`config.mk`:
```
export PLATFORM = ihp-sg13g2
export DESIGN_NAME = tx_ram_ctrl
export DESIGN_NICKNAME = d
export VERILOG_FILES = /design/src/rtl/tx_ram_ctrl.sv
export SDC_FILE = /design/constraint.sdc
export NUM_CORES = 1
export LEC_CHECK = 0
export BUFFER_PORTS_ARGS = -buffer_cell sg13g2_buf_2
export CORE_MARGIN = 20
export CORE_UTILIZATION = 31
export CTS_CLUSTER_SIZE = 5
export DETAILED_ROUTE_END_ITERATION = 12
export PLACE_DENSITY = 0.83
export SYNTH_ARGS = -nofsm -noshare
export SYNTH_HDL_FRONTEND = slang
export SYNTH_SLANG_ARGS = --single-unit
```
`constraint.sdc`:
```
create_clock -name clk -period 1.95 [get_ports clk]
set_input_delay 0.195 -clock clk [delete_from_list [all_inputs] [get_ports clk]]
set_output_delay 0.195 -clock clk [all_outputs]
set_load 0.02 [all_outputs]
```
`src/rtl/tx_ram_ctrl.sv`:
```
// ---------------------------------------------------------------------------
// tx_ram_ctrl
//
// FIFO controller for the 16x70 distributed SDP TX RAM used as the transmit
// elastic buffer of the raw 10G link. It sits between the framer (upstream
// valid/ready) and the PCS TX gearbox feed (downstream valid/ready), and owns
// the RAM write/read ports, the pointers, occupancy and flush. The RAM lives
// outside this block; its read data is combinational from ram_rd_addr.
//
// Ports:
//   clk, rst_n         single clock, asynchronous active-low reset
//   flush              synchronous clear: pointers to 0, output stage emptied
//   s_valid/s_ready/s_data   upstream word interface
//   m_valid/m_ready/m_data   downstream word interface
//   ram_wr_en/ram_wr_addr/ram_wr_data   RAM write port
//   ram_rd_addr/ram_rd_data             RAM read port
//   level              words held in the RAM (wr_ptr - rd_ptr)
//   almost_full        registered, high while level >= AFULL_THRESH
//
// Build option:
//   TX_RAM_CTRL_OUT_REG_EN  adds a one-word output register after the RAM
//                           read (m_valid/m_data registered, 2-cycle latency).
// ---------------------------------------------------------------------------
module tx_ram_ctrl #(
  parameter int ADDR_WIDTH   = 4,
  parameter int DATA_WIDTH   = 70,
  parameter int AFULL_THRESH = 12
) (
  input  logic                  clk,
  input  logic                  rst_n,
  input  logic                  flush,
  input  logic                  s_valid,
  output logic                  s_ready,
  input  logic [DATA_WIDTH-1:0] s_data,
  output logic                  m_valid,
  input  logic                  m_ready,
  output logic [DATA_WIDTH-1:0] m_data,
  output logic                  ram_wr_en,
  output logic [ADDR_WIDTH-1:0] ram_wr_addr,
  output logic [DATA_WIDTH-1:0] ram_wr_data,
  output logic [ADDR_WIDTH-1:0] ram_rd_addr,
  input  logic [DATA_WIDTH-1:0] ram_rd_data,
  output logic [ADDR_WIDTH:0]   level,
  output logic                  almost_full
);

  localparam int PW = ADDR_WIDTH + 1;
  localparam logic [PW-1:0] AFULL_LVL = PW'(AFULL_THRESH);

  logic [PW-1:0] wr_ptr, rd_ptr;
  logic [PW-1:0] wr_ptr_nxt, rd_ptr_nxt, level_nxt;
  logic          empty, full, push, rd_adv;

  // One extra pointer bit distinguishes full (MSBs differ) from empty.
  assign empty = (wr_ptr == rd_ptr);
  assign full  = (wr_ptr[ADDR_WIDTH] != rd_ptr[ADDR_WIDTH]) &&
                 (wr_ptr[ADDR_WIDTH-1:0] == rd_ptr[ADDR_WIDTH-1:0]);

  // No write-through when full: s_ready ignores a same-cycle pop so the
  // ready path stays short and the head slot is never overwritten.
  assign s_ready     = !full && !flush;
  assign push        = s_valid && s_ready;
  assign ram_wr_en   = push;
  assign ram_wr_addr = wr_ptr[ADDR_WIDTH-1:0];
  assign ram_wr_data = s_data;
  assign ram_rd_addr = rd_ptr[ADDR_WIDTH-1:0];
  assign level       = wr_ptr - rd_ptr;

`ifdef TX_RAM_CTRL_OUT_REG_EN
  logic                  m_valid_q;
  logic [DATA_WIDTH-1:0] m_data_q;
  logic                  load;

  // Refill the output register whenever it is empty or being drained.
  assign load    = !empty && (!m_valid_q || m_ready) && !flush;
  assign rd_adv  = load;
  assign m_valid = m_valid_q;
  assign m_data  = m_data_q;

  always_ff @(posedge clk or negedge rst_n) begin
    if (!rst_n) begin
      m_valid_q <= 1'b0;
      m_data_q  <= '0;
    end else if (flush) begin
      // Only the valid flag is cleared; stale data is harmless once invalid.
      m_valid_q <= 1'b0;
    end else if (load) begin
      m_valid_q <= 1'b1;
      m_data_q  <= ram_rd_data;
    end else if (m_ready) begin
      m_valid_q <= 1'b0;
    end
  end
`else
  // Head word is presented straight from the RAM; a push into an empty
  // buffer becomes visible only after the write edge (no bypass).
  assign m_valid = !empty;
  assign m_data  = ram_rd_data;
  assign rd_adv  = m_valid && m_ready && !flush;
`endif

  // NOTE: every always_comb output gets a default first so no latch is inferred.
  always_comb begin
    wr_ptr_nxt = wr_ptr;
    rd_ptr_nxt = rd_ptr;
    if (flush) begin
      wr_ptr_nxt = '0;
      rd_ptr_nxt = '0;
    end else begin
      if (push)   wr_ptr_nxt = wr_ptr + PW'(1);
      if (rd_adv) rd_ptr_nxt = rd_ptr + PW'(1);
    end
    level_nxt = wr_ptr_nxt - rd_ptr_nxt;
  end

  // almost_full is computed from the next-state level so it moves in the
  // same cycle as level while still being a clean register output.
  // NOTE: sequential state uses non-blocking assignments only.
  // NOTE: the RAM array is external and is deliberately never cleared;
  //       resetting the pointers is enough to discard its contents.
  always_ff @(posedge clk or negedge rst_n) begin
    if (!rst_n) begin
      wr_ptr      <= '0;
      rd_ptr      <= '0;
      almost_full <= 1'b0;
    end else begin
      wr_ptr      <= wr_ptr_nxt;
      rd_ptr      <= rd_ptr_nxt;
      almost_full <= (level_nxt >= AFULL_LVL);
    end
  end

endmodule

```
* Yosys cells after proc, flatten, opt, wreduce, memory -nomap -nowiden
Cells that the tools add are included. W data, S select, Z words.
Storage, ports and cells: bits in writable memories 0, memories 0, ROM bits 0, register bits after elaboration 11, input bits 145, logic and storage cells 23, latch bits 0, output and inout port bits 157
Cells by class: mux-type cells 4, div/mod/pow operators 0, bitwise gates (word level) 0, order comparisons 1, add/sub/neg operators 4, multipliers 0, reduce and logical (&&, ||, !) cells 8, eq/ne operators 3, shift-type cells 0
Operators by type and width (count):
- $mux W5 | 4
- $add A5 B1 Y5 const B | 2
- $sub A5 B5 Y5 | 2
- $eq A5 B5 Y1 | 1
- $ge A5 B4 Y1 const B | 1
- $logic_and A1 B1 Y1 | 5
- $eq A4 B4 Y1 | 1
- $logic_not A1 Y1 | 3
- $ne A1 B1 Y1 | 1

* Logic depth before layout (Yosys ltp)
Gate-level depths: netlist (run 1).
depth in word-level cells 9, mapped depth 10, depth with buffers taken out 8

* Worst setup path before layout (run 1)
OpenSTA, ideal clock, no wires.
kind register to register, from reg wr_ptr[0], to reg almost_full, clock period less this slack 1.610 ns, arrival time 1.483 ns, stages on the path, launching flop included 11, slack 0.340 ns, buffers on the path 2, library setup time 0.127 ns, data required time 1.823 ns, path through dfrbpq_1 -> buf_8 -> xnor2_1 -> and4_1 -> buf_8 -> mux2_2 -> a221oi_1 -> o21ai_1 -> nand2_1 -> mux2_1 -> o21ai_1
Between the ends: word-level cells in the longest chain between the ends 9, elaborated cells on any way between the ends 16, classes of those cells add/sub (2); order compare (1); eq/ne (2); mux (4); reduce/logical (7)
RTL lines:
- from (decl) | RTL line 50 | logic [PW-1:0] wr_ptr, rd_ptr;
- from (signal assigned) | RTL line 127 | wr_ptr <= wr_ptr_nxt;
- branches (longest 7 deep; another with $add A5 B1 Y5)
- $sub A5 B5 Y5 * | RTL line 113 | level_nxt = wr_ptr_nxt - rd_ptr_nxt;
- $ge A5 B4 Y1 * | RTL line 129 | almost_full <= (level_nxt >= AFULL_LVL);
- to (signal assigned) | RTL line 129
- to (decl) | RTL line 44 | output logic almost_full
Mark *: on every way between the ends.

* Final worst setup path (run 1)
from reg rd_ptr[2], to reg almost_full
Between the ends: word-level cells in the longest chain between the ends 9, elaborated cells on any way between the ends 16, classes of those cells add/sub (2); order compare (1); eq/ne (2); mux (4); reduce/logical (7)
RTL lines:
- from (decl) | RTL line 50
- from (signal assigned) | RTL line 128 | rd_ptr <= rd_ptr_nxt;
- branches (longest 7 deep; another with $add A5 B1 Y5)
- $sub A5 B5 Y5 * | RTL line 113
- $ge A5 B4 Y1 * | RTL line 129
Marks and branches as above.

==> results.sh, run 1 <==
export IMPL_synth_area_leaders="buf_1 38%, dfrbpq_1 19%, xnor2_1 4.6%, nand2_1 4.4%, a21oi_1 3.5%"
export IMPL_path_class="reg2reg"
export IMPL_cts_tree="built"
export IMPL_synth_flop_cell="dfrbpq_1"
export IMPL_max_slew_margin=0.867
export IMPL_synth_top_area_cell="buf_1"
export IMPL_portBuffers=21
export IMPL_ir_drop_mv=1.96
export IMPL_gp_congestion=0.462
export IMPL_powerDensity_nw_per_um2=396
export IMPL_fin_ws_ns=0.0991
export IMPL_routedWlPerCell_um=36.1
export IMPL_grt_pass1_vias=1160
export IMPL_multiInputGateArea_um2=1110
export IMPL_status="finished, final reports clean"
export IMPL_dpl_cell_count=155
export IMPL_fmax_mhz=540
export IMPL_gr_total_overflow=0
export IMPL_final_hold_viol_count=0
export IMPL_die_h_um=136
export IMPL_worst_pin_slew_ns=0.335
export IMPL_synth_cells=277
export IMPL_routed_wirelength_mm=5.78
export IMPL_root_buffer="buf_4"
export IMPL_clk_path_buf_depth=2
export IMPL_drt_iter0_drc=40
export IMPL_instances_no_fill=160
export IMPL_end_kind="register"
export IMPL_nets=306
export IMPL_ctsHoldBuffers=0
export IMPL_drv_cap=0
export IMPL_start_util=0.329
export IMPL_worstHoldStart="flush"
export IMPL_yosysSeqAreaShare=0.190
export IMPL_dieArea_um2=18400
export IMPL_post_place_ws_ns=0.0972
export IMPL_htreeDepth=1
export IMPL_synth_seq_cells=11
export IMPL_grtUsageTotal=0.0404
export IMPL_num_rows=24
export IMPL_fin_skew_ns=0.00365
export IMPL_cts_resized=0
export IMPL_synthToLayoutAreaGrowth_pct=-29.3
export IMPL_vias=1239
export IMPL_crit_start="rd_ptr[2]"
export IMPL_diodes=0
export IMPL_yosysMostFrequentCell="buf_1"
export IMPL_critPathLaunchType="register"
export IMPL_rsz0062_at_grt="no"
export IMPL_drv_slew=0
export IMPL_drc=0
export IMPL_fin_tns_setup_ns=0
export IMPL_drtAntennaViolNets=0
export IMPL_path_clk_slew_ns=0.05
export IMPL_n_fill_cell=619
export IMPL_postLayoutCoreUtil=0.232
export IMPL_path_max_fanout=7
export IMPL_grt_pass1_wl_mm=8.14
export IMPL_fp_dieW_um=136
export IMPL_critical_path_arrival_ns=1.90
export IMPL_synth_net_count=422
export IMPL_ys_top_cells_by_count="148 x buf_1, 17 x nand2_1, 13 x nor2_1"
export IMPL_clock_sinks=11
export IMPL_ys_types=28
export IMPL_finalCriticalPeriod_ns=1.85
export IMPL_via_per_inst=7.74
export IMPL_synth_warnings=1
export IMPL_hpwl_mm=4.57
export IMPL_antenna_found_initial=0
export IMPL_firstDrtPassIters=4
export IMPL_clk_latency_ns=0.17
export IMPL_cts_inserted_buffers=3
export IMPL_avgSynthCellArea_um2=10.2
export IMPL_pin_count=302
export IMPL_hp_class="in2reg"
export IMPL_n_tap_cell=0
export IMPL_worst_ep_required_time_ns=2.00
export IMPL_power_total_mw=0.793
export IMPL_period_share=0.949
export IMPL_leakagePower_nw=419
export IMPL_coreArea_um2=8620
export IMPL_grt_max_degree=9
export IMPL_synth_top_area_frac=0.379
export IMPL_r2r_start="rd_ptr[2]"
export IMPL_ff_latch_area_um2=539
export IMPL_drive_above_1_share=0.163
export IMPL_setup_violations=0
export IMPL_drv_fanout=0
export IMPL_synth_area_um2=2830
-- kinds of logic after synthesis --
logic type      share of synthesized area
buf+inv                             0.417
simple gates                        0.191
compound gates                     0.0915
xor+xnor                           0.0768
flops                               0.190
mux                                0.0327
-- state kept, by name (all words and copies together), names as in the netlist --
register,flops
almost_full,1
wr_ptr,5
rd_ptr,5
-- critical path, cell delays in order, from the launching register on --
cell and delay [ns]:
dfrbpq_1 0.26, xnor2_1 0.19, and4_1 0.29, mux2_2 0.22, a221oi_1 0.24, o21ai_1 0.11
buf_4 0.10, a221oi_1 0.14, or4_1 0.14, o21ai_1 0.04
-- path summary, 6_finish.rpt --
kind,slack (ns),depth (start not counted),to
worst max register to register,0.1,9,almost_full
worst min register to register,0.37,2,wr_ptr[4]
min in group asynchronous,0.23,1,wr_ptr[0]
worst min-delay path,0.20,2,rd_ptr[1]
max in group asynchronous,1.44,2,wr_ptr[3]
worst max-delay path,0.1,9,almost_full
-- per-stage QoR --
step	instance area, um2	hold slack, ns
after floorplan	2830	0.292
after global placement	1940	0.350
after detailed placement	1940	0.354
after CTS	1990	0.197
after global routing	2000	0.210
final	2000	0.200
-- cell type report --
| cell class | count | share of cell area |
|---|---|---|
| Clock inverter | 1 | 0.00272 |
| Multi-Input combinational cell | 108 | 0.555 |
| Timing Repair Buffer | 31 | 0.135 |
| Sequential cell | 11 | 0.269 |
| Inverter | 6 | 0.0163 |
| Clock buffer | 3 | 0.0217 |
-- where the power goes --
| part | total, mW | switching (mW) | internal [mW] |
|---|---|---|---|
| clock network | 0.109 | 0.0500 | 0.0581 |
| registers | 0.350 | 0.0112 | 0.338 |
| logic | 0.335 | 0.200 | 0.134 |
| total | 0.793 | 0.261 | 0.531 |
-- layer usage --
layer,vias up,global-route usage,routed length [um],part of all wire
Metal4,0,0.0273,872,0.15
Metal2,611,0.0857,2480,0.43
Metal3,109,0.0560,2430,0.42
Metal5,-,0,0,0
Metal1,519,-,-,-
-- placed cells by master (no fill, tap or decap), types with 2 or more instances in the layout --
cell | synthesis | final
buf_2 | 0 | 21
nor3_1 | 4 | 4
a21oi_1 | 11 | 11
nand3_1 | 4 | 4
mux2_1 | 4 | 4
or2_1 | 2 | 2
a22oi_1 | 2 | 2
dfrbpq_1 | 11 | 11
nand2_1 | 17 | 17
xor2_1 | 6 | 6
nand4_1 | 4 | 4
nor2b_1 | 6 | 6
buf_4 | 1 | 4
nor2_1 | 13 | 13
nand2b_1 | 5 | 5
xnor2_1 | 9 | 9
o21ai_1 | 9 | 9
or4_1 | 2 | 2
buf_1 | 148 | 9
inv_1 | 6 | 7
nand3b_1 | 2 | 2
a221oi_1 | 3 | 3
-- repair_timing --
action	in CTS	in global routing
endpoints found under the setup margin	0	1
setup buffers	0	1
endpoints found under the hold margin	0	0
Note: power is estimated with default switching activity, not from simulation.
==> run 2, diff against run 1 <==
- CELL_PAD_IN_SITES_DETAIL_PLACEMENT: unset -> 1
- CELL_PAD_IN_SITES_GLOBAL_PLACEMENT: unset -> 2
- CORE_UTILIZATION: 31 -> 12
- PLACE_DENSITY: 0.83 -> unset
- PLACE_DENSITY_LB_ADDON: unset -> 0.1
==> run 2 against run 1 <==
Net effect: sequential cell count unchanged; global-route usage down 1.7 points; power increased by 16%; hold slack better by 0.016 ns.
==> results.sh, run 2 (same netlist as run 1, synthesis figures left out) <==
export IMPL_status="finished, final reports clean"
export IMPL_fin_tns_setup_ns=0
export IMPL_clk_path_buf_depth=2
export IMPL_cts_inserted_buffers=3
export IMPL_n_tap_cell=0
export IMPL_ir_drop_mv=3.96
export IMPL_worst_pin_slew_ns=0.297
export IMPL_final_common_cell="buf_2"
export IMPL_final_hold_viol_count=0
export IMPL_grt_use_metal3=0.0355
export IMPL_grt_busiest_layer="Metal2"
export IMPL_via_per_inst=6.77
export IMPL_vias=1164
export IMPL_reg_largest_list="rd_ptr: 5 flops, wr_ptr: 5 flops, almost_full: 1 flops"
export IMPL_rsz0062_at_grt="no"
export IMPL_grt_max_degree=9
export IMPL_fmax_mhz=561
export IMPL_final_cell_mix="26 x buf_2, 17 x nand2_1, 16 x buf_1"
export IMPL_die_h_um=194
export IMPL_setup_violations=0
export IMPL_routedWlPerCell_um=39.0
export IMPL_gp_congestion=0.453
export IMPL_powerDensity_nw_per_um2=434
export IMPL_clk_latency_ns=0.13
export IMPL_pin_count=302
export IMPL_synthToLayoutAreaGrowth_pct=-25.0
export IMPL_metal2_usage=0.0565
export IMPL_path_max_fanout=6
export IMPL_max_slew_margin=0.882
export IMPL_critical_path_arrival_ns=1.79
export IMPL_coreArea_um2=22600
export IMPL_grt_pass1_wl_mm=9.50
export IMPL_path_class="reg2reg"
export IMPL_firstDrtPassIters=3
export IMPL_antenna_found_initial=0
export IMPL_fin_skew_ns=0.00233
export IMPL_ctsHoldBuffers=0
export IMPL_critPathLaunchType="register"
export IMPL_period_share=0.914
export IMPL_postLayoutCoreUtil=0.0942
export IMPL_hp_class="in2reg"
export IMPL_drt_iter0_drc=51
export IMPL_gr_total_overflow=0
export IMPL_drv_cap=0
export IMPL_drive_above_1_share=0.180
export IMPL_grtUsageTotal=0.0235
export IMPL_grt_pass1_vias=1249
export IMPL_root_buffer="buf_8"
export IMPL_start_util=0.126
export IMPL_drc=0
export IMPL_worst_ep_required_time_ns=1.96
export IMPL_n_fill_cell=1786
export IMPL_finalCriticalPeriod_ns=1.78
export IMPL_drtAntennaViolNets=0
export IMPL_diodes=0
export IMPL_use_metal4=0.00468
export IMPL_path_clk_slew_ns=0.03
export IMPL_fp_dieW_um=194
export IMPL_hpwl_mm=5.61
export IMPL_num_rows=39
export IMPL_cts_tree="built"
export IMPL_leakagePower_nw=1260
export IMPL_clock_sinks=11
export IMPL_drv_slew=0
export IMPL_routed_wirelength_mm=6.71
export IMPL_dieArea_um2=37500
export IMPL_end_kind="register"
export IMPL_drv_fanout=0
export IMPL_portBuffers=21
export IMPL_htreeDepth=1
export IMPL_nets=318
## run 2: layer usage
| layer | share of wire | routed length (um) |
|---|---|---|
| Metal2 | 0.54 | 3640 |
| Metal3 | 0.42 | 2840 |
| Metal4 | 0.034 | 230 |
| Metal5 | 0 | 0 |
## run 2: worst paths after layout
path / cells past startpoint / to / startpoint / slack, ns
max: 10 / almost_full / rd_ptr[1] / 0.17
min: 2 / rd_ptr[1] / flush / 0.22
max reg2reg: 10 / almost_full / rd_ptr[1] / 0.17
min reg2reg: 2 / wr_ptr[4] / wr_ptr[4] / 0.36
max in group asynchronous: 2 / wr_ptr[0] / rst_n / 1.31
min in group asynchronous: 1 / rd_ptr[1] / rst_n / 0.30
## run 2: final cells by class
| cell class | instances | area, um2 | share of cell area |
|---|---|---|---|
| Multi-Input combinational cell | 108 | 1110 | 0.523 |
| Sequential cell | 11 | 539 | 0.253 |
| Timing Repair Buffer | 43 | 367 | 0.172 |
| Clock buffer | 3 | 70.8 | 0.0333 |
| Inverter | 6 | 32.7 | 0.0154 |
| Clock inverter | 1 | 5.44 | 0.00256 |
## run 2: stage by stage
stage	worst slack [ns]	total power [mW]	hold slack, ns	cells	cell area (um2)
after floorplan	0.340	0.748	0.292	277	2830
after global placement	-0.0399	0.737	0.345	163	2000
after detailed placement	0.0532	0.728	0.349	163	2000
after CTS	0.0402	0.918	0.211	167	2080
after global routing	0.0198	0.981	0.222	172	2130
final	0.168	0.922	0.217	172	2130
## run 2: power breakdown
group	switching (mW)	internal, mW
registers	0.00982	0.339
logic	0.226	0.160
clock network	0.0703	0.115
## run 2: timing repair
item                                    CTS  global route
endpoints found under the hold margin     0             0
resized for setup                         0             1
setup buffers                             0             5
endpoints found under the setup margin    0             2
## run 2: critical path, stage by stage, from the launching register on
cell	delay [ns]
dfrbpq_1	0.25
xnor2_1	0.19
and4_1	0.23
mux2_2	0.21
a221oi_1	0.14
buf_2	0.13
o21ai_1	0.06
buf_2	0.11
a221oi_1	0.16
or4_1	0.15
o21ai_1	0.04
